File: src/rtl/mips_multicycle_ctrl_if.sv
`default_nettype none
// ============================================================================
// Module      : mips_multicycle_ctrl_if
// Description : Bundle of the decode inputs, memory handshake and datapath
//               control outputs between the multicycle MIPS sequencer and
//               its datapath. The master modport is the controller side; the
//               slave modport is the datapath/memory side.
// Revision    : 1.0 - initial release
// ============================================================================
interface mips_multicycle_ctrl_if;
  logic [5:0] Op;
  logic [5:0] Funct;
  logic       Zero;
  logic       MemReady;
  logic       MemReq;
  logic       MemWrite;
  logic       IorD;
  logic       IRWrite;
  logic       PCEn;
  logic       RegWrite;
  logic       RegDst;
  logic       MemtoReg;
  logic       ALUSrcA;
  logic [1:0] ALUSrcB;
  logic [1:0] PCSrc;
  logic [2:0] ALUControl;
  logic       IllegalOp;
  logic       MemFault;

  modport master (
    input  Op, Funct, Zero, MemReady,
    output MemReq, MemWrite, IorD, IRWrite, PCEn, RegWrite, RegDst, MemtoReg,
           ALUSrcA, ALUSrcB, PCSrc, ALUControl, IllegalOp, MemFault
  );

  modport slave (
    output Op, Funct, Zero, MemReady,
    input  MemReq, MemWrite, IorD, IRWrite, PCEn, RegWrite, RegDst, MemtoReg,
           ALUSrcA, ALUSrcB, PCSrc, ALUControl, IllegalOp, MemFault
  );
endinterface
`default_nettype wire

File: src/rtl/mips_multicycle_ctrl.sv
`default_nettype none
// ============================================================================
// Module      : mips_multicycle_ctrl
// Description : Moore sequencing FSM for the multicycle MIPS datapath with a
//               MemReq/MemReady handshake and a memory-timeout watchdog that
//               parks the core in HALT with a sticky MemFault.
//               Optional macro MULTICYCLE_EXT_OPS_EN adds addi and j.
// Revision    : 1.0 - initial release
// ============================================================================
module mips_multicycle_ctrl #(
  parameter int TIMEOUT_CYCLES = 255
) (
  input  wire logic             clk,
  input  wire logic             reset,
  mips_multicycle_ctrl_if.master bus
);

  localparam int                 c_CNT_W   = (TIMEOUT_CYCLES > 0) ? $clog2(TIMEOUT_CYCLES + 1) : 1;
  localparam logic [c_CNT_W-1:0] c_TIMEOUT = c_CNT_W'(TIMEOUT_CYCLES);
  localparam bit                 c_WDOG_EN = (TIMEOUT_CYCLES != 0);

  localparam logic [5:0] c_OP_RTYPE = 6'b000000;
  localparam logic [5:0] c_OP_LW    = 6'b100011;
  localparam logic [5:0] c_OP_SW    = 6'b101011;
  localparam logic [5:0] c_OP_BEQ   = 6'b000100;
`ifdef MULTICYCLE_EXT_OPS_EN
  localparam logic [5:0] c_OP_ADDI  = 6'b001000;
  localparam logic [5:0] c_OP_J     = 6'b000010;
`endif

  localparam logic [2:0] c_ALU_ADD = 3'b010;
  localparam logic [2:0] c_ALU_SUB = 3'b110;
  localparam logic [2:0] c_ALU_AND = 3'b000;
  localparam logic [2:0] c_ALU_OR  = 3'b001;
  localparam logic [2:0] c_ALU_SLT = 3'b111;

  typedef enum logic [3:0] {
    ST_FETCH   = 4'd0,
    ST_DECODE  = 4'd1,
    ST_MEMADR  = 4'd2,
    ST_MEMRD   = 4'd3,
    ST_MEMWB   = 4'd4,
    ST_MEMWR   = 4'd5,
    ST_EXECUTE = 4'd6,
    ST_ALUWB   = 4'd7,
    ST_BRANCH  = 4'd8,
    ST_HALT    = 4'd9
`ifdef MULTICYCLE_EXT_OPS_EN
    ,
    ST_ADDIEX  = 4'd10,
    ST_ADDIWB  = 4'd11,
    ST_JUMP    = 4'd12
`endif
  } state_t;

  state_t             r_state;
  state_t             w_next;
  logic [c_CNT_W-1:0] r_wait_cnt;
  logic               r_mem_fault;

  logic       w_mem_req;
  logic       w_mem_write;
  logic       w_iord;
  logic       w_irwrite;
  logic       w_pcwrite;
  logic       w_branch;
  logic       w_regwrite;
  logic       w_regdst;
  logic       w_memtoreg;
  logic       w_alusrca;
  logic [1:0] w_alusrcb;
  logic [1:0] w_pcsrc;
  logic [2:0] w_aluctl;
  logic       w_illegal;
  logic       w_stall;
  logic       w_timeout;

  // A request cycle without MemReady is a wait cycle; the watchdog fires on
  // the wait cycle that finds the counter already at the limit.
  assign w_stall   = w_mem_req & ~bus.MemReady;
  assign w_timeout = c_WDOG_EN & w_stall & (r_wait_cnt == c_TIMEOUT);

  // State register, wait counter and sticky fault flag.
  always_ff @(posedge clk) begin
    if (reset) begin
      r_state     <= ST_FETCH;
      r_wait_cnt  <= '0;
      r_mem_fault <= 1'b0;
    end else begin
      r_state <= w_next;
      if (c_WDOG_EN && w_stall && !w_timeout) begin
        r_wait_cnt <= r_wait_cnt + 1'b1;
      end else begin
        r_wait_cnt <= '0;
      end
      if (w_timeout) begin
        r_mem_fault <= 1'b1;
      end
    end
  end

  // Next-state and per-state control decode.
  always_comb begin
    w_next      = r_state;
    w_mem_req   = 1'b0;
    w_mem_write = 1'b0;
    w_iord      = 1'b0;
    w_irwrite   = 1'b0;
    w_pcwrite   = 1'b0;
    w_branch    = 1'b0;
    w_regwrite  = 1'b0;
    w_regdst    = 1'b0;
    w_memtoreg  = 1'b0;
    w_alusrca   = 1'b0;
    w_alusrcb   = 2'b00;
    w_pcsrc     = 2'b00;
    w_aluctl    = 3'b000;
    w_illegal   = 1'b0;

    case (r_state)
      ST_FETCH: begin
        w_mem_req = 1'b1;
        w_alusrcb = 2'b01;
        w_aluctl  = c_ALU_ADD;
        // IR load and PC+4 happen only on the completing cycle.
        w_irwrite = bus.MemReady;
        w_pcwrite = bus.MemReady;
        if (bus.MemReady) w_next = ST_DECODE;
      end
      ST_DECODE: begin
        w_alusrcb = 2'b11;
        w_aluctl  = c_ALU_ADD;
        case (bus.Op)
          c_OP_RTYPE:       w_next = ST_EXECUTE;
          c_OP_LW, c_OP_SW: w_next = ST_MEMADR;
          c_OP_BEQ:         w_next = ST_BRANCH;
`ifdef MULTICYCLE_EXT_OPS_EN
          c_OP_ADDI:        w_next = ST_ADDIEX;
          c_OP_J:           w_next = ST_JUMP;
`else
          // addi and j are not decoded in this build and fall to the default.
`endif
          default: begin
            w_illegal = 1'b1;
            w_next    = ST_FETCH;
          end
        endcase
      end
      ST_MEMADR: begin
        w_alusrca = 1'b1;
        w_alusrcb = 2'b10;
        w_aluctl  = c_ALU_ADD;
        w_next    = (bus.Op == c_OP_LW) ? ST_MEMRD : ST_MEMWR;
      end
      ST_MEMRD: begin
        w_mem_req = 1'b1;
        w_iord    = 1'b1;
        if (bus.MemReady) w_next = ST_MEMWB;
      end
      ST_MEMWB: begin
        w_regwrite = 1'b1;
        w_memtoreg = 1'b1;
        w_next     = ST_FETCH;
      end
      ST_MEMWR: begin
        w_mem_req   = 1'b1;
        w_mem_write = 1'b1;
        w_iord      = 1'b1;
        if (bus.MemReady) w_next = ST_FETCH;
      end
      ST_EXECUTE: begin
        w_alusrca = 1'b1;
        w_next    = ST_ALUWB;
        case (bus.Funct)
          6'b100000: w_aluctl = c_ALU_ADD;
          6'b100010: w_aluctl = c_ALU_SUB;
          6'b100100: w_aluctl = c_ALU_AND;
          6'b100101: w_aluctl = c_ALU_OR;
          6'b101010: w_aluctl = c_ALU_SLT;
          default: begin
            // Unknown function: skip the writeback entirely.
            w_aluctl  = c_ALU_ADD;
            w_illegal = 1'b1;
            w_next    = ST_FETCH;
          end
        endcase
      end
      ST_ALUWB: begin
        w_regwrite = 1'b1;
        w_regdst   = 1'b1;
        w_next     = ST_FETCH;
      end
      ST_BRANCH: begin
        w_alusrca = 1'b1;
        w_aluctl  = c_ALU_SUB;
        w_pcsrc   = 2'b01;
        w_branch  = 1'b1;
        w_next    = ST_FETCH;
      end
`ifdef MULTICYCLE_EXT_OPS_EN
      ST_ADDIEX: begin
        w_alusrca = 1'b1;
        w_alusrcb = 2'b10;
        w_aluctl  = c_ALU_ADD;
        w_next    = ST_ADDIWB;
      end
      ST_ADDIWB: begin
        w_regwrite = 1'b1;
        w_next     = ST_FETCH;
      end
      ST_JUMP: begin
        w_pcsrc   = 2'b10;
        w_pcwrite = 1'b1;
        w_next    = ST_FETCH;
      end
`endif
      ST_HALT: begin
        w_next = ST_HALT;
      end
      default: begin
        w_next = ST_FETCH;
      end
    endcase

    if (w_timeout) w_next = ST_HALT;
  end

  // Every output is forced low while reset is held.
  assign bus.MemReq     = w_mem_req   & ~reset;
  assign bus.MemWrite   = w_mem_write & ~reset;
  assign bus.IorD       = w_iord      & ~reset;
  assign bus.IRWrite    = w_irwrite   & ~reset;
  assign bus.PCEn       = (w_pcwrite | (w_branch & bus.Zero)) & ~reset;
  assign bus.RegWrite   = w_regwrite  & ~reset;
  assign bus.RegDst     = w_regdst    & ~reset;
  assign bus.MemtoReg   = w_memtoreg  & ~reset;
  assign bus.ALUSrcA    = w_alusrca   & ~reset;
  assign bus.ALUSrcB    = w_alusrcb   & {2{~reset}};
  assign bus.PCSrc      = w_pcsrc     & {2{~reset}};
  assign bus.ALUControl = w_aluctl    & {3{~reset}};
  assign bus.IllegalOp  = w_illegal   & ~reset;
  assign bus.MemFault   = r_mem_fault & ~reset;

endmodule
`default_nettype wire
File: src/flat_wrapper.sv
// flat-port wrapper written by rule: the top's interface ports become plain ports
module mips_multicycle_ctrl_flat 
#(
  parameter int TIMEOUT_CYCLES = 255
)
  (clk, reset, bus_Op, bus_Funct, bus_Zero, bus_MemReady, bus_MemReq, bus_MemWrite, bus_IorD, bus_IRWrite, bus_PCEn, bus_RegWrite, bus_RegDst, bus_MemtoReg, bus_ALUSrcA, bus_ALUSrcB, bus_PCSrc, bus_ALUControl, bus_IllegalOp, bus_MemFault);
  mips_multicycle_ctrl_if bus_i ();
  input  wire logic clk;
  input  wire logic reset;
  input wire logic [$bits(bus_i.Op)-1:0] bus_Op;
  input wire logic [$bits(bus_i.Funct)-1:0] bus_Funct;
  input wire logic [$bits(bus_i.Zero)-1:0] bus_Zero;
  input wire logic [$bits(bus_i.MemReady)-1:0] bus_MemReady;
  output wire logic [$bits(bus_i.MemReq)-1:0] bus_MemReq;
  output wire logic [$bits(bus_i.MemWrite)-1:0] bus_MemWrite;
  output wire logic [$bits(bus_i.IorD)-1:0] bus_IorD;
  output wire logic [$bits(bus_i.IRWrite)-1:0] bus_IRWrite;
  output wire logic [$bits(bus_i.PCEn)-1:0] bus_PCEn;
  output wire logic [$bits(bus_i.RegWrite)-1:0] bus_RegWrite;
  output wire logic [$bits(bus_i.RegDst)-1:0] bus_RegDst;
  output wire logic [$bits(bus_i.MemtoReg)-1:0] bus_MemtoReg;
  output wire logic [$bits(bus_i.ALUSrcA)-1:0] bus_ALUSrcA;
  output wire logic [$bits(bus_i.ALUSrcB)-1:0] bus_ALUSrcB;
  output wire logic [$bits(bus_i.PCSrc)-1:0] bus_PCSrc;
  output wire logic [$bits(bus_i.ALUControl)-1:0] bus_ALUControl;
  output wire logic [$bits(bus_i.IllegalOp)-1:0] bus_IllegalOp;
  output wire logic [$bits(bus_i.MemFault)-1:0] bus_MemFault;
  assign bus_i.Op = bus_Op;
  assign bus_i.Funct = bus_Funct;
  assign bus_i.Zero = bus_Zero;
  assign bus_i.MemReady = bus_MemReady;
  assign bus_MemReq = bus_i.MemReq;
  assign bus_MemWrite = bus_i.MemWrite;
  assign bus_IorD = bus_i.IorD;
  assign bus_IRWrite = bus_i.IRWrite;
  assign bus_PCEn = bus_i.PCEn;
  assign bus_RegWrite = bus_i.RegWrite;
  assign bus_RegDst = bus_i.RegDst;
  assign bus_MemtoReg = bus_i.MemtoReg;
  assign bus_ALUSrcA = bus_i.ALUSrcA;
  assign bus_ALUSrcB = bus_i.ALUSrcB;
  assign bus_PCSrc = bus_i.PCSrc;
  assign bus_ALUControl = bus_i.ALUControl;
  assign bus_IllegalOp = bus_i.IllegalOp;
  assign bus_MemFault = bus_i.MemFault;
  mips_multicycle_ctrl #(.TIMEOUT_CYCLES(TIMEOUT_CYCLES)) u_core (.clk(clk), .reset(reset), .bus(bus_i));
endmodule
File: config.mk
export PLATFORM = asap7
export DESIGN_NAME = mips_multicycle_ctrl_flat
export DESIGN_NICKNAME = d
export VERILOG_FILES = /design/src/rtl/mips_multicycle_ctrl_if.sv /design/src/rtl/mips_multicycle_ctrl.sv /design/src/flat_wrapper.sv
export SDC_FILE = /design/constraint.sdc
export NUM_CORES = 1
export LEC_CHECK = 0
export ABC_AREA = 1
export CORE_UTILIZATION = 45
export CORNER = WC
export CTS_CLUSTER_DIAMETER = 30
export CTS_CLUSTER_SIZE = 30
export DETAILED_ROUTE_END_ITERATION = 10
export DONT_BUFFER_PORTS = 1
export GPL_TIMING_DRIVEN = 0
export REMOVE_ABC_BUFFERS = 1
export SLEW_MARGIN = 15
export SYNTH_ARGS = -nofsm -noshare
export SYNTH_HDL_FRONTEND = slang
export SYNTH_SLANG_ARGS = --single-unit
export TNS_END_PERCENT = 100
File: constraint.sdc
# times in ps, capacitances in fF
create_clock -name clk -period 330 [get_ports clk]
set_input_delay 16.5 -clock clk [delete_from_list [all_inputs] [get_ports clk]]
set_output_delay 16.5 -clock clk [all_outputs]
set_load 10 [all_outputs]
==> results_dict.tcl, run 1 <==
set metrics [dict create \
    cp-end-kind "primary output" \
    die_y_um 8.36 \
    synth.ff_latch_count 13 \
    die_area_um2 69.9 \
    crit_type "flip-flop to primary output" \
    vdd_drop_max_uv 1630 \
    start_util_pct 46.5 \
    fin_cells 238 \
    cp_data_arrival_time_ps 391 \
    yosysSeqAreaShare_pct 20.8 \
    swShare_pct 40.0 \
    drive_above_1_share_pct 43.2 \
    yosysWarnings 1 \
    place_congestion 0.524 \
    port_buffers 0 \
    num-nets-final 209 \
    p_int_mw 0.0669 \
    max_cap_violations 0 \
    total_power_mw 0.112 \
    p_clk_share_pct 18.5 \
    worst_slack_ps -77.2 \
    p_seq_share_pct 36.0 \
    tns_ps -1579 \
    ys_types 29 \
    rsz0062_at_grt "yes" \
    grt_overflow 0 \
    wl_m3_um 143 \
    drc 0 \
    cts_buffer_depth 2 \
    cpMaxStageDelayCell "DFFHQNx2" \
    clock-sinks 13 \
    power.density_nw_per_um2 4910 \
    grt_usage_pct 5.77 \
    dr_wl_m4_um 28 \
    hold_violations 0 \
    drt_wl_total_um 319 \
    dp_hpwl_um 248 \
    cp-start-kind "flip-flop" \
    syn_inst 165 \
    worstMarginPinSlew_ps 166 \
    hp-class "primary input to flip-flop" \
    grt_pass1_wl_um 519 \
    max_slew_margin_pct 48.2 \
    status "finished, violations left" \
    worst-path-max-fanout 5 \
    num_vias 1298 \
    tritoncts "done" \
    comb_power_share_pct 45.5 \
    rows 23 \
    htree_levels 1 \
    dp_cells 207 \
    path_buf_inv 0 \
    cp_cell_sequence "AND2x2 > AND3x1 > AND2x6 > AO21x2" \
    grt_max_degree 10 \
    path_clk_slew_ps 35 \
    diodes 0 \
    synth_top_area_share_pct 20.8 \
    dr.pass1.iters 2 \
    insertion_delay_ps 61 \
    fp.coreArea_um2 39.2 \
    pin_count 34 \
    crit_required_ps 314 \
    syn-cell-area_um2 18.2 \
    skew_ps 4.49 \
    syn2layout_area_growth_pct 25.3 \
    grt_pass1_vias 1281 \
    dieWidth_um 8.36 \
    synth_largest_area_cell "DFFHQNx1" \
    drtIter0Drc 2 \
    crit_family "simple AND/OR/NAND/NOR gates" \
    fin_crit_ps 407 \
    clockRootBuffer "BUFx2" \
    avgRoutedWirePerCell_um 1.34 \
    switchingPower_mw 0.0449 \
    fin_crit_sh_pct 123 \
    cpPeakStageDelay_ps 109 \
    synth.avg_cell_area_um2 0.110 \
    failed_checks "negative setup slack" \
    whs_ps 2.03 \
    max_freq_mhz 2460 \
    final_max_slew_viol_count 0 \
    setup_violations 28 \
    ys_top_cells_by_area "DFFHQNx1, NOR2x1, NAND2x1" \
    leakagePower_nw 303 \
    num-fill-cells 207 \
    ant_nets 0 \
    numCtsBuffers 3 \
    wl_m2_um 128 \
    viasPerCell 5.45 \
]
==> repair_timing <==
item | 4_1_cts | 5_1_grt
hold buffers | 5 | 0
resized for setup | 25 | 7
endpoints found under the hold margin | 13 | 0
endpoints found under the setup margin | 29 | 28
setup buffers | 18 | 4
pin swaps | 16 | 10
==> final timing paths <==
check | start | slack [ps] | end | depth (start not counted)
max | u_core.r_state[0] | -77 | bus_PCEn | 4
min | bus_Op[3] | 2 | u_core.r_state[3] | 3
max reg2reg | u_core.r_state[0] | -71 | u_core.r_wait_cnt[6] | 8
min reg2reg | u_core.r_mem_fault | 82 | u_core.r_mem_fault | 1
==> kinds of logic (layout without fill, tap and decap cells) <==
family / after synthesis / count (layout) / synth area share, %
xor gates and xnor gates: 5 / 5 / 4.40
and+or+nand+nor: 90 / 90 / 50.8
other: 1 / 1 / 0.240
buffers and inverters: 33 / 60 / 9.52
DFF: 13 / 13 / 20.8
AOI/OAI and AO/OA: 23 / 23 / 14.2
==> worst register-to-register path, stage by stage (launching register included) <==
cell and delay [ps]:
DFFHQNx2 120, BUFx3 48, NOR2x2 24, NAND2x2 23
NAND2x2 23, OAI21x1 27, OR3x2 65, BUFx6f 36
NOR2x2 17
==> cell usage in the layout (no fill, tap or decap) <==
cell,synthesis,layout
AND2x2,7,5
AND2x4,2,3
AND2x6,0,1
AND3x1,7,6
AND3x4,1,2
AND4x1,2,2
AO21x2,1,4
AOI21x1,8,8
AOI22x1,1,1
BUFx2,1,18
BUFx3,2,7
BUFx6f,1,6
DFFHQNx1,13,11
DFFHQNx2,0,2
INVx1,26,24
INVx2,2,3
INVx3,0,1
INVx4,1,1
NAND2x1,18,16
NAND2x2,3,5
NAND3x1,4,4
NOR2x1,29,23
NOR2x2,10,16
NOR3x1,1,1
OA21x2,3,3
OAI21x1,6,6
OAI22x1,1,1
OR3x1,6,5
OR3x2,0,1
TIELOx1,1,1
XNOR2x2,2,2
XOR2x2,3,3
==> power by group through the flow <==
stage / clock (mW) / sequential, mW / combinational (mW)
5_1_grt: 0.0225 / 0.0404 / 0.0528
2_1_floorplan: 0 / 0.0422 / 0.0365
3_5_place_dp: 0 / 0.0425 / 0.0387
4_1_cts: 0.0211 / 0.0404 / 0.0495
6_report: 0.0207 / 0.0404 / 0.0510
3_3_place_gp: 0 / 0.0425 / 0.0385
==> stage by stage <==
stage | area, um2 | worst slack, ps | utilization, %
finish | 22.8 | -77.2 | 58.2
global route | 22.8 | -88.6 | 58.2
CTS | 22.2 | -83.7 | 56.5
detailed placement | 19.2 | -121 | 48.9
global placement | 19.2 | -122 | 48.9
floorplan | 17.8 | -107 | -
==> synth_stat cells (all sizes together) <==
library cell / count
AND2: 9
AND3: 8
AND4: 2
AO21: 4
AOI21: 8
AOI22: 1
BUF: 4
DFFHQN: 13
INV: 29
NAND2: 21
NAND3: 4
NOR2: 39
NOR3: 1
OA21: 3
OAI21: 6
OAI22: 1
OR3: 6
TIELO: 1
XNOR2: 2
XOR2: 3
==> per-layer routing <==
layer  vias to the layer above  part of all wire (%)  GRT usage, %
M3                          56                    45          11.2
M4                          20                   8.8          3.02
M6                           0                     0             0
M1                         561                     -             -
M5                           0                   5.6          1.91
M2                         661                    40          12.2
M7                           -                     0             0
==> registers in the layout (all words and copies together) (netlist names) <==
name	cells
u_core.r_mem_fault	1
u_core.r_wait_cnt	8
u_core.r_state	4
==> final cells by class <==
| cell class | instances | area [um2] | area share, % |
|---|---|---|---|
| inverter | 29 | 1.39 | 6.07 |
| clock buffer | 4 | 0.292 | 1.28 |
| tap | 46 | 1.34 | 5.87 |
| timing repair buffer | 27 | 2.51 | 11.0 |
| multi-input combinational | 118 | 13.4 | 58.9 |
| tie | 1 | 0.0437 | 0.192 |
| sequential | 13 | 3.82 | 16.7 |
Note: power is estimated with default switching activity, not from simulation.
==> inputs of run 2 (changes only) <==
==> constraint.sdc (replaced) <==
# times in ps, capacitances in fF
create_clock -name clk -period 380 [get_ports clk]
set_input_delay 19 -clock clk [delete_from_list [all_inputs] [get_ports clk]]
set_output_delay 19 -clock clk [all_outputs]
set_load 10 [all_outputs]
==> run 2 against run 1 <==
  * The run still ends with negative setup slack unresolved
  * Via count down 2.3%
  * Final cell count down 2.5%
  * Sequential power down 13%
  * Utilization down 1.5 points
  * Highest routed layer unchanged
  * Clock power down 13%
==> results_dict.tcl, run 2 (same netlist as run 1, synthesis figures left out) <==
set metrics [dict create \
    status "finished, violations left" \
    failed_checks "negative setup slack" \
    largest_reg_flops 8 \
    ant_nets 0 \
    place_congestion 0.524 \
    final_common_cell "INVx1" \
    fin_crit_sh_pct 108 \
    hp-class "primary input to flip-flop" \
    clock-sinks 13 \
    port_buffers 0 \
    skew_ps 4.44 \
    clockRootBuffer "BUFx2" \
    dieWidth_um 8.36 \
    reg_top3 "u_core.r_wait_cnt x8, u_core.r_state x4, u_core.r_mem_fault x1" \
    cp-end-kind "primary output" \
    num-fill-cells 212 \
    htree_levels 1 \
    num-nets-final 203 \
    vdd_drop_max_uv 1360 \
    dr.pass1.iters 2 \
    worst-path-max-fanout 5 \
    viasPerCell 5.47 \
    grt_pass1_vias 1235 \
    grt_overflow 0 \
    total_power_mw 0.0952 \
    diodes 0 \
    max_cap_violations 0 \
    wl_m2_um 125 \
    hold_violations 0 \
    numCtsBuffers 3 \
    drc 0 \
    crit_required_ps 361 \
    cp_data_arrival_time_ps 393 \
    drive_above_1_share_pct 41.9 \
    insertion_delay_ps 61 \
    fin_crit_ps 412 \
    dp_hpwl_um 248 \
    cp-start-kind "flip-flop" \
    grt_max_degree 10 \
    top_layer_used "M5" \
    max_slew_margin_pct 48.1 \
    top_register "u_core.r_wait_cnt" \
    final_max_slew_viol_count 0 \
    num_vias 1268 \
    power.density_nw_per_um2 4280 \
    leakagePower_nw 286 \
    place_ws_ps -73.7 \
    setup_violations 18 \
    fp.coreArea_um2 39.2 \
    start_util_pct 46.5 \
    grt_usage_pct 5.58 \
    path_clk_slew_ps 35 \
    max_freq_mhz 2430 \
    rsz0062_at_grt "yes" \
    drt_wl_total_um 304 \
    pin_count 34 \
    final_cell_mix "INVx1, NOR2x1, NOR2x2, NAND2x1, BUFx2" \
    grt_pass1_wl_um 503 \
    wl_m3_um 134 \
    die_area_um2 69.9 \
    cts_buffer_depth 2 \
    dr_wl_m4_um 26 \
    avgRoutedWirePerCell_um 1.31 \
    worstMarginPinSlew_ps 166 \
    tritoncts "done" \
    die_y_um 8.36 \
    rows 23 \
    drtIter0Drc 1 \
    syn2layout_area_growth_pct 22.0 \
    worst_slack_ps -32.0 \
    crit_type "flip-flop to primary output" \
]
-- run 2: cell types whose count changed in the layout (fill, tap and decap cells not counted) --
cell | previous run | this run
AND3x1 | 6 | 5
AND3x2 | 0 | 1
BUFx3 | 7 | 5
BUFx2 | 18 | 16
BUFx6f | 6 | 4
-- run 2: critical path, stage by stage (launching register included) --
cell and delay (ps):
DFFHQNx2 120, BUFx3 45, NOR2x2 19, AND3x2 47, INVx2 19, OAI22x1 81
-- run 2: layout make-up --
class | count | area, um2 | area share, %
Sequential cell | 13 | 3.82 | 17.2
Tap cell | 46 | 1.34 | 6.03
Tie cell | 1 | 0.0437 | 0.197
Timing Repair Buffer | 21 | 1.90 | 8.52
Multi-Input combinational cell | 118 | 13.5 | 60.5
Inverter | 29 | 1.39 | 6.23
Clock buffer | 4 | 0.292 | 1.31
-- run 2: repair_timing --
action,CTS,global route
hold buffers,4,1
setup endpoints to repair,20,22
gates resized for setup,20,6
cloned,0,0
pin swaps,9,9
setup buffers,14,2
endpoints found under the hold margin,13,2
-- run 2: metrics by stage --
step                hold slack, ps  utilization [%]  instance area [um2]  std cells  setup TNS (ps)
global route                  3.08             56.7                 22.2        232            -609
detailed placement            12.1             48.9                 19.2        207            -531
floorplan                     10.3                -                 17.8        161            -205
global placement              11.7             48.9                 19.2        207            -500
CTS                         0.0106             55.3                 21.7        229            -382
finish                        3.87             56.7                 22.2        232            -339
-- run 2: worst paths after layout --
check,start,endpoint,slack [ps],cells after the start
worst max-delay path,u_core.r_state[1],bus_IllegalOp,-32,5
worst min-delay path,bus_Op[3],u_core.r_state[3],4,3
worst max register to register,u_core.r_state[1],u_core.r_wait_cnt[6],-24,8
worst min register to register,u_core.r_mem_fault,u_core.r_mem_fault,82,1
-- run 2: layer usage --
layer | global-route usage (%) | vias to the layer above
M1 | - | 549
M2 | 11.8 | 649
M3 | 10.8 | 50
M4 | 3.09 | 20
M5 | 1.72 | 0
M6 | 0 | 0
M7 | 0 | -
-- run 2: power breakdown --
group,switching [mW],internal [mW]
Clock,0.00974,0.00829
Sequential,0.00150,0.0335
Combinational,0.0272,0.0147
==> inputs of run 3 (changes only) <==
--- a/config.mk
+++ b/config.mk
@@ -14,6 +14,7 @@
 export DONT_BUFFER_PORTS = 1
 export GPL_TIMING_DRIVEN = 0
 export REMOVE_ABC_BUFFERS = 1
+export SETUP_SLACK_MARGIN = 20.0
 export SLEW_MARGIN = 15
 export SYNTH_ARGS = -nofsm -noshare
 export SYNTH_HDL_FRONTEND = slang
==> run 3 against run 2 <==
  * Count of clock-buffer cells in the layout is the same
  * Clock skew is essentially flat
  * Die area did not move
  * Largest cell class unchanged
  * Global-route usage up 0.053 points
  * Clock power about the same
  * Final cell count increased by 0.43%
  * Non-clock buffer count increased by 1
  * The flow still finishes with violations (negative setup slack)
  * Sequential power about the same
  * Critical endpoint unchanged
  * Via count increased by 0.55%
  * Cell area grew 0.72%
==> results_dict.tcl, run 3 (same netlist as run 1, synthesis figures left out) <==
set metrics [dict create \
    status "finished, violations left" \
    failed_checks "negative setup slack" \
    clock-sinks 13 \
    worst_slack_ps -33.7 \
    drtIter0Drc 3 \
    cp_cell_sequence "BUFx3 > NOR2x2 > AND3x2 > INVx2 > OAI22x1" \
    max_slew_margin_pct 48.1 \
    dr_wl_m4_um 29 \
    num-nets-final 204 \
    top_register "u_core.r_wait_cnt" \
    wl_m2_um 124 \
    drt_wl_total_um 308 \
    grt_pass1_wl_um 507 \
    insertion_delay_ps 61 \
    cp-startpoint "u_core.r_state[1]" \
    clockRootBuffer "BUFx2" \
    crit_type "flip-flop to primary output" \
    dp_hpwl_um 248 \
    cts_buffer_depth 2 \
    power.density_nw_per_um2 4290 \
    multi_input_area_um2 13.5 \
    hp-class "primary input to flip-flop" \
    drc 0 \
    dr.pass1.iters 2 \
    skew_ps 4.43 \
    total_power_mw 0.0961 \
    numCtsBuffers 3 \
    setup_violations 18 \
    avgRoutedWirePerCell_um 1.32 \
    ant_nets 0 \
    cp-start-kind "flip-flop" \
    final_max_slew_viol_count 0 \
    rows 23 \
    final_common_cell "INVx1" \
    leakagePower_nw 292 \
    dieWidth_um 8.36 \
    syn2layout_area_growth_pct 22.9 \
    cp-end-kind "primary output" \
    cpMaxStageDelayCell "DFFHQNx2" \
    die_y_um 8.36 \
    grt_max_degree 10 \
    path_clk_slew_ps 35 \
    dp_cells 207 \
    vdd_drop_max_uv 1370 \
    whs_ps 3.96 \
    wl_m3_um 136 \
    fp.coreArea_um2 39.2 \
    max_freq_mhz 2420 \
    final_cell_mix "INVx1, NOR2x1, NOR2x2, NAND2x1, BUFx2" \
    largest_reg_flops 8 \
    hp-start "bus_Op[3]" \
    crit_required_ps 361 \
    max_cap_violations 0 \
    num_vias 1275 \
    regArea_um2 3.82 \
    tns_ps -326 \
    fin_cells 233 \
    diodes 0 \
    worstMarginPinSlew_ps 166 \
    start_util_pct 46.5 \
    fin_crit_ps 414 \
    fin_crit_sh_pct 109 \
    worst-path-max-fanout 5 \
    drive_above_1_share_pct 42.2 \
    num-fill-cells 212 \
    place_congestion 0.524 \
    grt_usage_pct 5.63 \
    port_buffers 0 \
    tritoncts "done" \
    r2r_slack_ps -25 \
    grt_pass1_vias 1258 \
    pin_count 34 \
    cpPeakStageDelay_ps 120 \
    cp_data_arrival_time_ps 395 \
    grt_overflow 0 \
    final_util_pct 57.1 \
    reg_top3 "u_core.r_wait_cnt x8, u_core.r_state x4, u_core.r_mem_fault x1" \
    rsz0062_at_grt "yes" \
    die_area_um2 69.9 \
    htree_levels 1 \
    hold_violations 0 \
    timing.rr.start "u_core.r_state[1]" \
    viasPerCell 5.47 \
]
==> run 3: changes by cell type in the layout (fill, tap and decap cells not counted) <==
cell    previous run  this run
BUFx6f             4         5
BUFx2             16        15
BUFx3              5         6
==> run 3: critical path: cells and delay by family (launching register included) <==
| family | cells | cell delay, ps |
|---|---|---|
| buf+inv | 2 | 64 |
| compound gates | 1 | 81 |
| simple gates | 2 | 65 |
| flops | 1 | 120 |
==> run 3: path summary, 6_finish.rpt <==
path,endpoint,cells after the start
hold / removal,u_core.r_state[3],3
setup / recovery,bus_IllegalOp,5
setup reg to reg,u_core.r_wait_cnt[6],8
hold reg to reg,u_core.r_mem_fault,1
==> run 3: metal layers <==
layer | global-route usage [%] | share of wire, %
M2 | 11.8 | 40
M3 | 10.9 | 44
M4 | 3.09 | 9.4
M5 | 1.78 | 5.5
M6 | 0 | 0
M7 | 0 | 0
==> run 3: final cells by class <==
| type | count | share of cell area (%) |
|---|---|---|
| Multi-Input combinational cell | 118 | 60.1 |
| Sequential cell | 13 | 17.1 |
| Timing Repair Buffer | 22 | 9.18 |
| Inverter | 29 | 6.18 |
| Tap cell | 46 | 5.99 |
| Clock buffer | 4 | 1.30 |
| Tie cell | 1 | 0.195 |
==> run 3: stage by stage <==
step                      worst slack, ps  cell area, um2
final                               -33.7            22.4
after CTS                           -36.2            21.9
after global routing                -43.7            22.4
after detailed placement            -73.7            19.2
after floorplan                     -59.8            17.8
after global placement              -74.3            19.2
==> run 3: power by group <==
group | switching, mW | leakage (nW) | internal (mW)
registers | 0.00150 | 34.5 | 0.0335
logic | 0.0274 | 254 | 0.0153
clock network | 0.00974 | 3.77 | 0.00829
total | 0.0387 | 292 | 0.0571
==> run 3: timing repair <==
item                       CTS  global route
resized for setup           21             6
hold buffers                 4             1
gates cloned                 0             0
pin swaps                   12             9
setup buffers               15             2
setup endpoints to repair   29            26
hold endpoints to repair    13             2
